## src/rtl/chacha_aead_pkg.sv

```systemverilog
// Shared types and helpers for the ChaCha20-Poly1305 message framer.
// The length-limit feature is selected by CHACHA_LEN_LIMIT_EN in the framer top.
package chacha_aead_pkg;

  localparam int DATA_W = 128;
  localparam int KEEP_W = DATA_W / 8;
  localparam int LEN_W  = 64;
  localparam int CNT_W  = $clog2(KEEP_W) + 1;
  localparam logic [63:0] MAX_PLD_BYTES = 64'd274877906880;

  typedef enum logic [2:0] {
    ST_IDLE  = 3'd0,
    ST_AAD   = 3'd1,
    ST_PLD   = 3'd2,
    ST_DRAIN = 3'd3,
    ST_LEN   = 3'd4,
    ST_DONE  = 3'd5,
    ST_ERR   = 3'd6
  } state_e;

  typedef enum logic {
    DEST_AAD = 1'b0,
    DEST_PLD = 1'b1
  } dest_e;

  typedef struct packed {
    logic [DATA_W-1:0] data;
    logic [KEEP_W-1:0] keep;
    dest_e             dest;
  } beat_t;

  function automatic logic [CNT_W-1:0] keep_popcount(input logic [KEEP_W-1:0] keep);
    logic [CNT_W-1:0] n;
    n = '0;
    for (int i = 0; i < KEEP_W; i++) n = n + CNT_W'(keep[i]);
    return n;
  endfunction

  // Legal keeps are 2^n-1: once a zero bit is seen no higher bit may be set.
  function automatic logic keep_contiguous(input logic [KEEP_W-1:0] keep);
    logic seen_zero, ok;
    seen_zero = 1'b0;
    ok        = 1'b1;
    for (int i = 0; i < KEEP_W; i++) begin
      if (!keep[i])       seen_zero = 1'b1;
      else if (seen_zero) ok        = 1'b0;
    end
    return ok;
  endfunction

endpackage

```

## src/rtl/aead_out_reg.sv

```systemverilog
// One-entry valid/ready output register; bytes whose keep bit is clear are
// zeroed on load so the core sees Poly1305 zero padding.
module aead_out_reg
  import chacha_aead_pkg::*;
(
  input  logic  clk,
  input  logic  rst_n,
  input  logic  clr,
  input  logic  load,
  input  beat_t in_beat,
  input  logic  out_ready,
  output logic  out_v,
  output beat_t out_beat
);

  logic [DATA_W-1:0] masked;

  for (genvar b = 0; b < KEEP_W; b++) begin : g_lane
    assign masked[8*b +: 8] = in_beat.data[8*b +: 8] & {8{in_beat.keep[b]}};
  end

  // load is only raised when the entry is empty or draining this cycle
  always_ff @(posedge clk or negedge rst_n) begin
    if (!rst_n) begin
      out_v    <= 1'b0;
      out_beat <= '0;
    end else if (clr) begin
      out_v <= 1'b0;
    end else if (load) begin
      out_v    <= 1'b1;
      out_beat <= '{data: masked, keep: in_beat.keep, dest: in_beat.dest};
    end else if (out_ready) begin
      out_v <= 1'b0;
    end
  end

endmodule

```

## src/rtl/chacha20_poly1305_framer.sv

```systemverilog
// AEAD message framer: routes AAD/payload beats to the core, counts bytes and
// emits the length block. Define CHACHA_LEN_LIMIT_EN to enforce MAX_PLD_BYTES.
module chacha20_poly1305_framer #(
  parameter int          DATA_W        = chacha_aead_pkg::DATA_W,
  parameter int          KEEP_W        = chacha_aead_pkg::KEEP_W,
  parameter int          LEN_W         = chacha_aead_pkg::LEN_W,
  parameter logic [63:0] MAX_PLD_BYTES = chacha_aead_pkg::MAX_PLD_BYTES
) (
  input  logic                 clk,
  input  logic                 rst_n,
  input  logic                 start,
  input  logic                 in_valid,
  output logic                 in_ready,
  input  logic [DATA_W-1:0]    in_data,
  input  logic [KEEP_W-1:0]    in_keep,
  input  logic                 in_is_aad,
  input  logic                 in_last,
  output logic                 aad_valid,
  output logic [DATA_W-1:0]    aad_data,
  output logic [KEEP_W-1:0]    aad_keep,
  input  logic                 aad_ready,
  output logic                 pld_valid,
  output logic [DATA_W-1:0]    pld_data,
  output logic [KEEP_W-1:0]    pld_keep,
  input  logic                 pld_ready,
  output logic                 len_valid,
  output logic [2*LEN_W-1:0]   len_block,
  input  logic                 len_ready,
  output logic                 busy,
  output logic                 done,
  output logic                 err
);

  import chacha_aead_pkg::*;

`ifdef CHACHA_LEN_LIMIT_EN
  localparam bit LIMIT_EN = 1'b1;
`else
  localparam bit LIMIT_EN = 1'b0;
`endif

  state_e           state;
  logic [LEN_W-1:0] aad_bytes, pld_bytes;
  logic             aad_short;
  logic             obuf_v, dest_ready, acc, bad, over, beat_ok, beat_err, load;
  beat_t            obuf, in_beat;
  logic [CNT_W-1:0] pc;
  logic [LEN_W:0]   pld_sum;

  assign dest_ready = (obuf.dest == DEST_PLD) ? pld_ready : aad_ready;

  always_comb begin
    in_ready = 1'b0;
    case (state)
      ST_AAD, ST_PLD: in_ready = !obuf_v || dest_ready;
      ST_ERR:         in_ready = 1'b1;
      default:        in_ready = 1'b0;
    endcase
  end

  // start wins over a same-cycle accept; ERR-state beats never reach acc
  assign acc = in_valid && in_ready && !start && (state == ST_AAD || state == ST_PLD);
  assign pc  = keep_popcount(in_keep);

  assign pld_sum = {1'b0, pld_bytes} + (LEN_W+1)'(pc);
  assign over    = LIMIT_EN && !in_is_aad && (pld_sum > (LEN_W+1)'(MAX_PLD_BYTES));

  // A short AAD beat without in_last is allowed once: the next beat must be payload.
  assign bad = !keep_contiguous(in_keep)
             || (in_keep == '0 && !in_last)
             || (in_is_aad && (state == ST_PLD || aad_short))
             || (!in_is_aad && !in_last && in_keep != '1)
             || over;

  assign beat_ok  = acc && !bad;
  assign beat_err = acc && bad;
  assign load     = beat_ok && (in_keep != '0);

  assign in_beat = '{data: in_data, keep: in_keep, dest: in_is_aad ? DEST_AAD : DEST_PLD};

  always_ff @(posedge clk or negedge rst_n) begin
    if (!rst_n) begin
      state     <= ST_IDLE;
      aad_bytes <= '0;
      pld_bytes <= '0;
      aad_short <= 1'b0;
      err       <= 1'b0;
      len_valid <= 1'b0;
      len_block <= '0;
    end else if (start) begin
      state     <= ST_AAD;
      aad_bytes <= '0;
      pld_bytes <= '0;
      aad_short <= 1'b0;
      err       <= 1'b0;
      len_valid <= 1'b0;
    end else begin
      case (state)
        ST_AAD, ST_PLD: begin
          if (beat_err) begin
            state <= ST_ERR;
            err   <= 1'b1;
          end else if (beat_ok) begin
            if (in_is_aad) aad_bytes <= aad_bytes + LEN_W'(pc);
            else           pld_bytes <= pld_bytes + LEN_W'(pc);
            aad_short <= in_is_aad && (in_keep != '1);
            if (in_last)        state <= ST_DRAIN;
            else if (in_is_aad) state <= ST_AAD;
            else                state <= ST_PLD;
          end
        end
        ST_DRAIN: begin
          if (!obuf_v) begin
            state     <= ST_LEN;
            len_valid <= 1'b1;
            len_block <= {pld_bytes, aad_bytes};
          end
        end
        ST_LEN: begin
          if (len_ready) begin
            state     <= ST_DONE;
            len_valid <= 1'b0;
          end
        end
        ST_DONE: state <= ST_IDLE;
        default: state <= state;
      endcase
    end
  end

  aead_out_reg u_obuf (
    .clk       (clk),
    .rst_n     (rst_n),
    .clr       (start),
    .load      (load),
    .in_beat   (in_beat),
    .out_ready (dest_ready),
    .out_v     (obuf_v),
    .out_beat  (obuf)
  );

  assign aad_valid = obuf_v && (obuf.dest == DEST_AAD);
  assign pld_valid = obuf_v && (obuf.dest == DEST_PLD);
  assign aad_data  = obuf.data;
  assign aad_keep  = obuf.keep;
  assign pld_data  = obuf.data;
  assign pld_keep  = obuf.keep;

  assign busy = (state != ST_IDLE);
  assign done = (state == ST_DONE);

endmodule

```

## config.mk

```make
export PLATFORM = asap7
export DESIGN_NAME = chacha20_poly1305_framer
export DESIGN_NICKNAME = d
export VERILOG_FILES = /design/src/rtl/chacha_aead_pkg.sv /design/src/rtl/aead_out_reg.sv /design/src/rtl/chacha20_poly1305_framer.sv
export SDC_FILE = /design/constraint.sdc
export NUM_CORES = 1
export LEC_CHECK = 0
export ABC_AREA = 1
export BUFFER_PORTS_ARGS = -buffer_cell BUFx2_ASAP7_75t_R
export CORE_MARGIN = 1.5
export CORE_UTILIZATION = 45
export CORNER = BC
export DETAILED_ROUTE_END_ITERATION = 6
export GPL_TIMING_DRIVEN = 0
export HOLD_SLACK_MARGIN = 5.0
export PLACE_DENSITY = 0.69
export SETUP_SLACK_MARGIN = 50.0
export SLEW_MARGIN = 20
export SYNTH_ARGS = -nofsm -noshare
export SYNTH_HDL_FRONTEND = slang
export SYNTH_HIERARCHICAL = 1
export SYNTH_MINIMUM_KEEP_SIZE = 0
export SYNTH_SLANG_ARGS = --single-unit
```

## constraint.sdc

```tcl
# times in ps, capacitances in fF
create_clock -name clk -period 850 [get_ports clk]
set_input_delay 85 -clock clk [delete_from_list [all_inputs] [get_ports clk]]
set_output_delay 85 -clock clk [all_outputs]
set_load 1 [all_outputs]
```

==> impl.org, run 1 <==
** Setup path
- Peak per-stage delay on the critical path :: 87 ps
- Crit path required time :: 905 ps
- Worst-case reg-to-reg path depth :: 12
- On the critical path, the stage with the largest delay is an instance of FAx1.
- Cell-by-cell listing of the critical path :: BUFx2 -> FAx1 -> FAx1 -> INVx1 -> FAx1 -> INVx1 -> FAx1 -> AND2x2 -> FAx1 -> INVx1 -> FAx1 -> NAND2x1 -> OA21x2 -> AOI21x1 -> OAI21x1 -> AOI21x1 -> NOR2x1 -> NAND2x1 -> NOR2x1 -> NOR2x1 -> OR4x1 -> NAND2x1
- The worst register-to-register path has a setup slack of 521 ps.
- Crit path max-delay family :: adder cells
- Along the worst path, the maximum fanout reaches 7.
- The most numerous cell type found on the critical path is FAx1.
- Number of buffer and inverter stages on the critical path :: 4
- Data arrival, critical path :: 716 ps
- Endpoint of the worst register-to-register path :: pld_bytes[53]
- The worst setup path is launched from an input pin.
- The worst setup path is captured at a register.
- Type of the worst setup path :: input pin to register
- Startpoint of the worst register-to-register path :: state[1]

** Logic synthesis
- The top cell type by area accounts for 42.4% of the synthesized area.
- Cell with the most instances after synthesis :: INVx1
- Dominant synthesized flop cell :: DFFASRHQNx1
- Of all flip-flops after synthesis, the portion carrying an async set or reset was 100%.
- Number of instances in the synthesized netlist :: 2,779
- Dividing the synthesized area by the synthesized cell count gives 0.131 um2.
- Most frequent cells after synthesis :: INVx1, DFFASRHQNx1, OAI21x1
- Post-synthesis cell type with the largest combined area :: DFFASRHQNx1
- Of the synthesized area, sequential elements account for 42.4%.
- During synthesis, Yosys emitted a total of 33 warnings.
- Cell area after technology mapping :: 365 um2
- Number of library cell types mapped by synthesis :: 47
- Number of synthesized register bits :: 408
- Cells taking the most area after synthesis :: DFFASRHQNx1, OAI21x1, NAND2x1

** Cells and area
- The net count of the finished layout is 3,954.
- The number of antenna diodes in the final layout is 0.
- Synth-to-Final Area Change :: 21.3%
- The multi-input combinational cells in the finished layout cover a total of 163 um2.
- Counting the fill cells in the layout gives 4,576.
- Register area :: 155 um2
- The post-route netlist has 28.2% of its cells at a drive strength greater than 1.
- Once layout is done, the placed cells without fillers occupy 443 um2.

** CTS
- For this design, the CTS-stage hold fixing added 0 buffers.
- TritonCTS built the clock tree.
- Clock buffers created by TritonCTS :: 23
- The number of setup buffers added after CTS is 0.
- Buffer cell driving the clock tree root :: BUFx8
- Count of clock tree sinks :: 408
- After clock tree synthesis, the clock-pin slew on the worst setup and hold paths is 13 ps.
- Clock latency of the later-clocked register in the worst-skew pair :: 77 ps
- In this run the number of H-tree levels came out at 1.
- Post-cts repair resize count :: 0
- In this run the deepest clock path goes through 3 buffers.

** Floorplanning
- During I/O placement, the number of pins put on the boundary was 576.
- Measured along the y axis, the die boundary spans 31.5 um.
- Once the floorplan was initialized, standard cells occupied 45.2% of the core.
- Total number of placement rows :: 105
- Core Footprint :: 807 um2
- The die is 31.5 um wide.
- Area of the die :: 991 um2

** STA
- Actual slew at the worst max-slew pin :: 250 ps
- Final sum of negative setup slack :: 0 ps
- The worst path uses 77.7% of the clock period.
- Hold violation total from the final report :: 0
- Highest Clock Rate :: 1510 MHz
- Setup violations remaining at the end of the flow were counted as 0.
- Between clock sinks in the finished design, the worst skew comes to 9.34 ps.
- Setup repair after global routing left no endpoint under its margin.
- Slew Limit Fails :: 0
- Normalized max-slew margin :: 21.9%
- Counting I/O delays and the setup requirement, the final critical path takes 661 ps.

** GRT
- Global routing used 12.2% of the available tracks across all layers.
- Maximum number of pins on one net before global-route repair :: 99
- Global-route wire length before repair :: 15,300 um
- For this run the aggregate overflow at the end of global routing stands at 0.
- The via count of the first global-routing pass was 24,813.

** Route
- Detailed routing inserted a total of 28,088 vias.
- Wire length per cell after detailed routing :: 2.56 um
- Total M4 wirelength after detailed routing :: 1270 um
- For this block, the routed nets add up to 10,400 um of wire.
- Once detail routing completed, the nets flagged for antenna violations numbered 0.
- The first detailed-routing pass ran for 4 iterations.
- After detailed routing, the wire length on M2 is 3780 um.
- M3 wire length :: 4960 um
- First DRT Iteration DRCs :: 494
- Vias/cell :: 6.91
- After detailed routing, the number of remaining DRC violations is 0.

** Run
- Max-cap violations in this run came to 0.

** Pwr
- Power per cell area :: 4520 nW/um2
- In this run the static leakage power is 233 nW.
- Worst IR drop on VDD :: 2.07 mV

** Placed design
- The wire-length estimate of the detail-placed layout is 8340 um.
- Number of buffers inserted by port buffering :: 574
- Final weighted congestion in routability-driven placement :: 0.615
- In this run the cell area measured after placement is 434 um2.

** Run status
- Result of the run :: finished clean

** Worst hold path
- The path class of the tightest hold or removal check is input pin to async pin.
[sequential cells by signal, indices dropped and copies added, names as in the netlist]
register and count:
len_valid 1, u_obuf/out_v 1, len_block 128, pld_bytes 64, aad_bytes 64, aad_short 1, state 3, u_obuf/out_beat 145
err 1
[where the power goes]
| group | total (W) | switching [W] | internal (W) |
|---|---|---|---|
| Combinational | 0.000719 | 0.000376 | 0.000343 |
| Clock | 0.000549 | 0.000268 | 0.000282 |
| Sequential | 0.000732 | 0.0000897 | 0.000642 |
| Total | 0.00200 | 0.000734 | 0.00127 |
[kinds of logic after synthesis]
kind of cell	synth area share [%]
DFF	42.4
other	0.0240
and+or+nand+nor	23.9
adders and majority gates	0.763
buffers and inverters	12.8
xor gates and xnor gates	0.707
AOI/OAI and AO/OA	19.5
[worst max path at each step]
| stage | startpoint | to | cells past startpoint |
|---|---|---|---|
| 3_3_place_gp | in_keep[3] | pld_bytes[21] | 22 |
| 2_1_floorplan | in_keep[7] | pld_bytes[43] | 24 |
| 3_5_place_dp | in_keep[3] | pld_bytes[21] | 22 |
| 6_report | in_keep[3] | pld_bytes[21] | 22 |
| 4_1_cts | in_keep[3] | pld_bytes[21] | 22 |
| 5_1_grt | in_keep[3] | pld_bytes[21] | 22 |
[per-layer routing]
layer	vias to the layer above	global-route usage (%)	part of all wire (%)
M7	-	0	0
M6	0	0	0
M5	0	2.87	4.1
M4	341	4.06	12
M3	1960	24.6	48
M2	15576	28.4	36
M1	10211	-	-
[area by class of cell]
cell class,instances,area share [%]
timing repair buffer,578,9.76
clock buffer,33,1.90
buffer,264,5.38
sequential,408,34.9
tap,263,1.73
tie,408,4.03
clock inverter,8,0.168
multi-input combinational,1587,36.9
inverter,518,5.18
[metrics by stage]
step	power, W	hold WS (ps)	utilization [%]	std cells	worst slack (ps)
after floorplan	0.00122	38.0	-	3185	213
after global routing	0.00208	11.1	54.9	4067	167
after global placement	0.00147	38.9	53.6	4022	123
final	0.00200	14.5	54.9	4067	189
after detailed placement	0.00147	39.4	53.7	4026	119
after CTS	0.00202	11.8	54.9	4067	194
[cell usage in the layout (no fill, tap or decap), types with 4 or more instances in the layout]
cell type,count
NOR3x1,15
XNOR2x2,5
NOR2x2,12
BUFx12f,17
BUFx2,794
NOR2x1,257
BUFx6f,13
OAI21x1,371
AO32x1,5
INVx2,12
XOR2x2,10
AND4x1,65
INVx1,503
BUFx3,12
NAND2x1,261
INVx4,4
DFFASRHQNx1,408
AND5x1,22
AOI21x1,57
BUFx16f,24
INVx3,5
NAND3x2,5
BUFx8,8
AND3x1,116
OA211x2,6
OA21x2,23
AO21x1,181
TIEHIx1,408
FAx1,13
NAND2x2,9
OR4x1,4
AND2x2,93
NAND3x1,31
[worst reg2reg max path, stage delays in order, from the launching register on]
cell and delay [ps]:
DFFASRHQNx1 56, INVx2 18, NAND2x2 10, AND3x4 21, AOI21x1 13, NOR2x1 20
NAND3x2 22, AOI21x1 40, BUFx12f 39, NAND3x2 21, NOR3x1 18, AND2x2 23
NOR2x2 7
Note: power is estimated with default switching activity, not from simulation.
==> run 2, diff against run 1 <==
==> constraint.sdc (replaced) <==
# times in ps, capacitances in fF
create_clock -name clk -period 670 [get_ports clk]
set_input_delay 67 -clock clk [delete_from_list [all_inputs] [get_ports clk]]
set_output_delay 67 -clock clk [all_outputs]
set_load 1 [all_outputs]
==> run 2 against run 1 <==
  * Critical path depth rose by 3
  * Worst hold slack worse by 6.0 ps
  * First-iteration DRC count down 2.6%
  * Routed wire length is 1.4% higher
  * Critical endpoint unchanged
  * Core utilization increased by 1.2 points
  * Register-to-register slack worse by 180 ps
==> impl.org, run 2 (synthesis results as in run 1) <==
** Run status
- Result of the run :: finished clean

** Cells and area
- Post-route design area :: 452 um2 (+2.2%)
- More flip-flops sit in one register than any other, and that register is u_obuf/out_beat.
- The library cell used most frequently in the layout, excluding fill and tap cells, is BUFx2.
- Register area :: 155 um2 (unchanged)
- Ratio of cells with drive above 1 in the final layout :: 30.6% (+2.4 points)
- The antenna diode count was 0 (unchanged).
- The count of filler cells inserted in the layout came to 4,498 (-1.7%).
- Compared with the post-synthesis result, the final layout area differs by 24.0%.
- The number of nets in the finished design came to 4,086 (+3.3%).
- In the final layout, the registers with the most flip-flops are u_obuf/out_beat: 145 flops, len_block: 128 flops.
- Multi-input logic area :: 163 um2 (unchanged)
- The number of flip-flops in the largest register is 145 (unchanged).
- Highest-count cells in the layout ignoring fill and taps :: BUFx2, INVx1, DFFASRHQNx1, TIEHIx1, OAI21x1

** STA
- The worst slew margin relative to its limit came to 29.8% (+7.9 points).
- Hold violation total from the final report :: 0 (unchanged)
- Final sum of negative setup slack :: 0 ps (unchanged)
- Slew Limit Fails :: 0 (unchanged)
- Derived from the worst setup path, the maximum achievable clock frequency is 1670 MHz.
- Clk_skew :: 8.36 ps (-0.977 ps)
- The smallest setup slack after layout was 70.0 ps (-119 ps).
- Setup repair after global routing left no endpoint under its margin.
- Post-layout minimum cycle time :: 600 ps
- The setup-violating endpoint count in the final report was 0 (unchanged).
- The actual transition at the worst max-transition pin was 225 ps (-25.3 ps).
- The final critical path takes up 89.6% of the cycle.

** CTS
- Post-cts repair resize count :: 0 (unchanged)
- Buffer depth of the longest clock path :: 3 (unchanged)
- Clock latency of the later-clocked register in the worst-skew pair :: 76 ps (about the same)
- CTS tree :: built
- The CTS H-tree depth was 1 (unchanged).
- The clock-pin slew reported for the worst setup and hold paths after clock tree synthesis is 13 ps (about the same).
- The number of buffers added by the clock tree synthesis step is 23 (unchanged).
- The root buffer cell chosen for the clock tree is BUFx8.
- The clock sink count came to 408 (unchanged).

** Route
- Final Routed Wirelength :: 10,600 um (+1.4%)
- The iteration-0 DRC count of the detailed router was 481 (-2.6%).
- Drc violations :: 0 (unchanged)
- Wire length per cell after detailed routing :: 2.52 um (-1.8%)
- Vias/cell :: 6.88 (-0.37%)
- The count of TritonRoute iterations in the first routing pass was 4 (unchanged).
- The number of vias after detailed routing is 28,892 (+2.9%).
- The final antenna-violating net count is 0 (unchanged).

** Setup path
- Max stage delay cell, worst path :: FAx1
- Setup crit end kind :: register
- Most Frequent Cell on Critical Path :: FAx1
- Critical Path Source Type :: input pin
- Number of buffer and inverter stages on the critical path :: 7 (+3)
- The worst endpoint required time came to 725 ps (-180 ps).
- Maximum fanout count along the critical path :: 6 (-1)
- The data arrival time of the worst path was 655 ps (-61 ps).
- Broken down by cell family, the worst path's largest delay share belongs to adder cells.
- In this run the worst setup path begins at in_keep[7].
- The worst setup path is of the input pin to register kind.
- The delay of the slowest critical-path stage was 51 ps (-36 ps).
- In this run the critical register-to-register path is launched from state[1].

** Floorplanning
- Starting density of the core :: 45.2% (unchanged)
- Core Footprint :: 807 um2 (unchanged)
- The die height is 31.5 um (unchanged).
- Horizontal extent of the die :: 31.5 um (unchanged)
- Total number of placement rows :: 105 (unchanged)
- Area of the die :: 991 um2 (unchanged)
- The I/O pin count came to 576 (unchanged).

** GRT
- M2 track demand over resource :: 28.9% (+0.49 points)
- The M3 routing resource usage after global routing is 25.3% (+0.65 points).
- The global routing stage identified its most utilized layer as M2.
- The largest net degree at the start of global routing is 99 (unchanged).
- The global router's overall resource usage came to 12.4% (+0.17 points).
- The final global-route overflow total was 0 (unchanged).
- Vias in the first global route :: 25,641 (+3.3%)
- Global-route wire length before repair :: 15,600 um (+2.0%)
- The M4 usage was 3.91% (-0.16 points).

** Pwr
- The power per cell area came to 5680 nW/um2 (+26%).
- Worst IR drop on VDD :: 2.65 mV (+28%)
- Leakage power figure :: 238 nW (+2.5%)

** Worst hold path
- Worst hold-check path type :: input pin to async pin

** Placed design
- The number of buffer cells added on primary ports came to 574 (unchanged).
- The routability congestion estimate from global placement was 0.615 (unchanged).
- The placed wire-length estimate after detailed placement was 8340 um (unchanged).
- Worst slack at placement :: -43.4 ps (-162 ps)
- Placed standard-cell area :: 434 um2 (unchanged)

** Run
- Max-cap violations :: 0 (unchanged)
run 2: stage by stage:
stage | std cells | util (%) | hold slack (ps) | total power, W
2_1_floorplan | 3185 | - | 38.0 | 0.00155
3_3_place_gp | 4022 | 53.6 | 38.9 | 0.00186
3_5_place_dp | 4026 | 53.7 | 39.4 | 0.00186
4_1_cts | 4198 | 56.1 | 5.27 | 0.00259
5_1_grt | 4199 | 56.1 | 5.97 | 0.00267
6_report | 4199 | 56.1 | 8.54 | 0.00257
run 2: worst paths after layout:
check	endpoint	slack, ps	cells past startpoint
min in group clk	u_obuf/out_beat[72]	14	4
setup reg to reg	pld_bytes[53]	342	12
hold / removal	u_obuf/out_beat[46]	9	2
max in group asynchronous	aad_bytes[46]	471	4
setup / recovery	pld_bytes[21]	70	25
hold reg to reg	aad_bytes[33]	40	1
run 2: cell type report:
cell class | count | area share, %
Buffer | 264 | 5.26
Clock buffer | 33 | 1.86
Clock inverter | 8 | 0.164
Inverter | 518 | 5.07
Multi-Input combinational cell | 1587 | 36.1
Sequential cell | 408 | 34.2
Tap cell | 263 | 1.70
Tie cell | 408 | 3.94
Timing Repair Buffer | 710 | 11.7
run 2: where the power goes:
part           switching [W]  internal (W)  leakage, nW
clock network       0.000340      0.000357         8.79
logic               0.000487      0.000459          188
registers           0.000114      0.000814         41.3
total               0.000940       0.00163          238
run 2: routing by layer:
| layer | wire length [um] | vias up | part of all wire, % |
|---|---|---|---|
| M1 | - | 10476 | - |
| M2 | 3820 | 16049 | 36 |
| M3 | 5080 | 2034 | 48 |
| M4 | 1270 | 333 | 12 |
| M5 | 389 | 0 | 3.7 |
| M6 | 0 | 0 | 0 |
| M7 | 0 | - | 0 |
run 2: timing repair:
item / in CTS / in global routing
setup buffers: 3 / 0
pin swaps: 2 / 1
setup endpoints to repair: 33 / 1
cloned: 0 / 0
hold buffers: 128 / 1
endpoints found under the hold margin: 186 / 1
==> run 3, diff against run 2 <==
--- a/config.mk
+++ b/config.mk
@@ -5,7 +5,6 @@
 export SDC_FILE = /design/constraint.sdc
 export NUM_CORES = 1
 export LEC_CHECK = 0
-export ABC_AREA = 1
 export BUFFER_PORTS_ARGS = -buffer_cell BUFx2_ASAP7_75t_R
 export CORE_MARGIN = 1.5
 export CORE_UTILIZATION = 45
@@ -13,7 +12,7 @@
 export DETAILED_ROUTE_END_ITERATION = 6
 export GPL_TIMING_DRIVEN = 0
 export HOLD_SLACK_MARGIN = 5.0
-export PLACE_DENSITY = 0.69
+export PLACE_DENSITY = 0.7
 export SETUP_SLACK_MARGIN = 50.0
 export SLEW_MARGIN = 20
 export SYNTH_ARGS = -nofsm -noshare
==> run 3 against run 2 <==
  * Maximum frequency is 0.10% higher
  * Highest routed layer is now M6
  * Clock-buffer cell count shrank 6
  * First-iteration DRC count increased by 32%
  * Routed wire length down 14%
  * Total power rose by 0.42%
  * Non-clock buffer count decreased by 89
  * Core utilization up 0.47 points
==> impl.org, run 3 <==
** Logic synthesis
- Largest family of logic cells by synthesized area :: simple AND/OR/NAND/NOR gates
- The average instance area after synthesis is 0.141 um2 (+7.3%).
- The compound-gate portion of the synthesized area was 13.6% (-5.9 points).
- The post-synthesis register bit count came to 408 (unchanged).
- The proportion of netlist area held by the largest area contributor came to 48.5% (+6.1 points).
- The xor/xnor cell area share of the yosys netlist came to 3.42% (+2.7 points).
- DFFASRHQNx1 takes more of the synthesized area than any other cell.
- The synthesized instance count was 2,264 (-19%).
- Cell area after technology mapping :: 319 um2 (-13%)
- The arithmetic-cell share of the synthesized area counting full adders, half adders and majority gates was 1.20% (+0.44 points).
- Area fraction in and, or, nand and nor cells after synthesis :: 21.6% (-2.2 points)
- The sequential element share of the synthesized area was 48.5% (+6.1 points).
- The most common cell in the synthesized netlist is DFFASRHQNx1.
- Synthesis Warnings :: 33 (unchanged)
- Most frequent cells after synthesis :: DFFASRHQNx1, INVx1, BUFx2
- By area the synthesized netlist is led by DFFASRHQNx1, BUFx2, INVx1.
- The post-synthesis cell type count came to 41 (-13%).
- Async S/R FF share, synth :: 100% (unchanged)
- For this run, the leading register cell type out of synthesis is DFFASRHQNx1.

** Cells and area
- Ant diodes :: 0 (unchanged)
- Utilization after layout :: 56.5% (+0.47 points)
- In the layout the commonest cells are BUFx2, DFFASRHQNx1, TIEHIx1, INVx1, NAND2x1.
- Max FFs per register :: 145 (unchanged)
- Number of fillers in the final layout :: 3,685 (-18%)
- Synth-to-Final Area Change :: 24.6%
- Post-layout nets :: 3,452 (-16%)
- The area of the multi-input gates came to 127 um2 (-22%).
- The fraction of final layout cells with drive strength greater than 1 was 42.1% (+11 points).
- Most common cell after layout, fill and taps aside :: BUFx2
- The combined flip-flop and latch cell area is 155 um2 (unchanged).
- The largest registers in the layout are u_obuf/out_beat: 145 flops, len_block: 128 flops.
- Register with the most flip-flops :: u_obuf/out_beat

** STA
- Post-layout minimum cycle time :: 599 ps (-0.600 ps)
- Hold violation total from the final report :: 0 (unchanged)
- Setup repair after global routing missed its margin :: false
- The post-route fraction of the period consumed by the critical path is 89.5% (about the same).
- Setup slack after layout :: 70.6 ps (+0.600 ps)
- The setup-violating endpoint count in the final report was 0 (unchanged).
- The aggregate negative setup slack is 0 ps (unchanged).
- Slew Limit Fails :: 0 (unchanged)
- The actual transition at the worst max-transition pin came to 230 ps (+4.95 ps).
- Clk_skew :: 10.4 ps (+2.07 ps)
- Highest Clock Rate :: 1670 MHz (+0.10%)
- The worst slew margin relative to its limit is 28.3% (-1.5 points).

** Setup path
- The worst register-to-register path ends at pld_bytes[57].
- The startpoint identified for the worst register-to-register timing path is pld_bytes[5].
- The worst endpoint required time came to 723 ps (-2 ps).
- Maximum fanout count along the critical path :: 10 (+4)
- Slack of the worst reg-to-reg path :: 312 ps (-31 ps)
- Setup crit end kind :: register
- Worst-case reg-to-reg path depth :: 9 (-3)
- Data arrival, critical path :: 652 ps (-2 ps)
- The setup path with the least slack is of type input pin to register.
- The worst setup path is launched from an input pin.

** Floorplanning
- The initial core utilization came to 45.4% (+0.14 points).
- Core Footprint :: 703 um2 (-13%)
- The die height came to 29.6 um (-5.9%).
- I/O Pins :: 576 (unchanged)
- The die boundary width was 29.6 um (-5.9%).
- The floorplan die area is 878 um2 (-11%).
- The number of placement rows is 98 (-6.7%).

** Worst hold path
- Worst hold-check path type :: input pin to async pin

** Placed design
- The number of buffer cells added on primary ports is 573 (-0.17%).
- The placed wire-length estimate after detailed placement was 7220 um (-13%).
- The worst setup slack after placement came to -56.6 ps (-13.3 ps).
- The routability congestion estimate from global placement is 0.644 (+4.6%).

** CTS
- The number of buffers added by the clock tree synthesis step came to 22 (-4.3%).
- Clk pin slew, worst setup/hold paths :: 19 ps (+6 ps)
- The clock sink count came to 408 (unchanged).
- CTS tree :: built
- Clock latency of the later-clocked register in the worst-skew pair :: 75 ps (about the same)
- The tree is rooted in a BUFx8.
- The number of gates resized after CTS came to 0 (unchanged).
- Buffer depth of the longest clock path :: 3 (unchanged)
- The CTS H-tree depth came to 1 (unchanged).

** Route
- The detailed-route wire length was 9080 um (-14%).
- First-pass iteration count of the detailed router :: 4 (unchanged)
- The number of vias after detailed routing came to 25,702 (-11%).
- First DRT Iteration DRCs :: 636 (+32%)
- The final antenna-violating net count came to 0 (unchanged).
- The number of DRC violations after detailed routing was 0 (unchanged).
- Wire length per cell after detailed routing :: 2.56 um (+1.8%)
- Vias/cell :: 7.25 (+5.3%)

** GRT
- Maximum number of pins on one net before global-route repair :: 109 (+10%)
- The final global-route overflow total is 0 (unchanged).
- The via count of the first global-routing pass was 23,276 (-9.2%).
- Overall Global Routing Usage :: 12.1% (-0.34 points)
- The first-pass GRT wire length came to 13,400 um (-14%).

** Run
- Max-cap violations :: 0 (unchanged)

** Pwr
- The leakage power total was 209 nW (-12%).
- The worst IR drop on VDD came to 3.71 mV (+40%).
- The power per cell area came to 6500 nW/um2 (+14%).

** Run status
- Result of the run :: finished clean
-- run 3: cells by family (layout without fill, tap and decap cells) --
| group | Yosys count | in the layout |
|---|---|---|
| AND/OR/NAND/NOR | 725 | 725 |
| buffers and inverters | 637 | 1268 |
| flip-flops | 408 | 408 |
| AO/OA/AOI/OAI | 402 | 402 |
| XOR/XNOR | 68 | 68 |
| adder cells (fa/ha/maj) | 22 | 22 |
| other | 2 | 408 |
-- run 3: critical path, cell delays in order --
cell    delay (ps)
BUFx2           21
INVx8            7
FAx1            48
INVx1           15
FAx1            37
INVx1           14
FAx1            40
INVx1           15
FAx1            41
AND2x2          24
FAx1            18
INVx1           13
FAx1            39
BUFx3           22
AND2x2          18
OR4x1           27
AND4x1          18
MAJx2           22
MAJx2           26
BUFx3           23
OR5x1           43
XOR2x2          28
AND2x2          14
-- run 3: through the flow --
step,hold WS (ps),std cells,area (um2),power (W)
6_report,8.76,3547,398,0.00258
2_1_floorplan,38.4,2670,337,0.00160
5_1_grt,6.73,3547,398,0.00267
3_3_place_gp,40.1,3489,386,0.00192
4_1_cts,5.40,3545,397,0.00260
3_5_place_dp,41.4,3493,388,0.00193
-- run 3: area by class of cell --
| type | instances | area share [%] |
|---|---|---|
| Clock inverter | 12 | 0.260 |
| Tie cell | 408 | 4.49 |
| Buffer | 293 | 5.62 |
| Clock buffer | 27 | 1.90 |
| Sequential cell | 408 | 38.9 |
| Inverter | 344 | 3.84 |
| Tap cell | 246 | 1.80 |
| Timing Repair Buffer | 592 | 11.2 |
| Multi-Input combinational cell | 1217 | 31.9 |
-- run 3: worst max path at each step --
stage,cells after the start,to,startpoint,slack (ps)
floorplan,18,aad_bytes[49],in_keep[7],40
CTS,21,pld_bytes[8],in_keep[1],67
global placement,17,aad_bytes[49],in_keep[1],-48
global route,23,pld_bytes[8],in_keep[7],55
detailed placement,17,aad_bytes[49],in_keep[1],-57
finish,23,pld_bytes[8],in_keep[7],71
-- run 3: per-layer routing --
layer / track usage, % / wire length, um / part of all wire [%] / up-vias
M7: 0 / 0 / 0 / -
M6: 0 / 4 / 0.044 / 0
M5: 3.09 / 399 / 4.4 / 6
M4: 5.58 / 1330 / 15 / 319
M3: 24.3 / 4340 / 48 / 2146
M2: 26.4 / 3020 / 33 / 14202
M1: - / - / - / 9029
-- run 3: timing repair --
| action | in CTS | in global routing |
|---|---|---|
| hold buffers | 10 | 0 |
| endpoints found under the setup margin | 57 | 7 |
| endpoints found under the hold margin | 35 | 0 |
| pin swaps | 2 | 1 |
| setup buffers | 3 | 1 |
-- run 3: power by group --
group	switching (W)	internal (W)	total (W)
sequential	0.0000495	0.000877	0.000927
clock	0.000335	0.000329	0.000664
combinational	0.000498	0.000494	0.000991
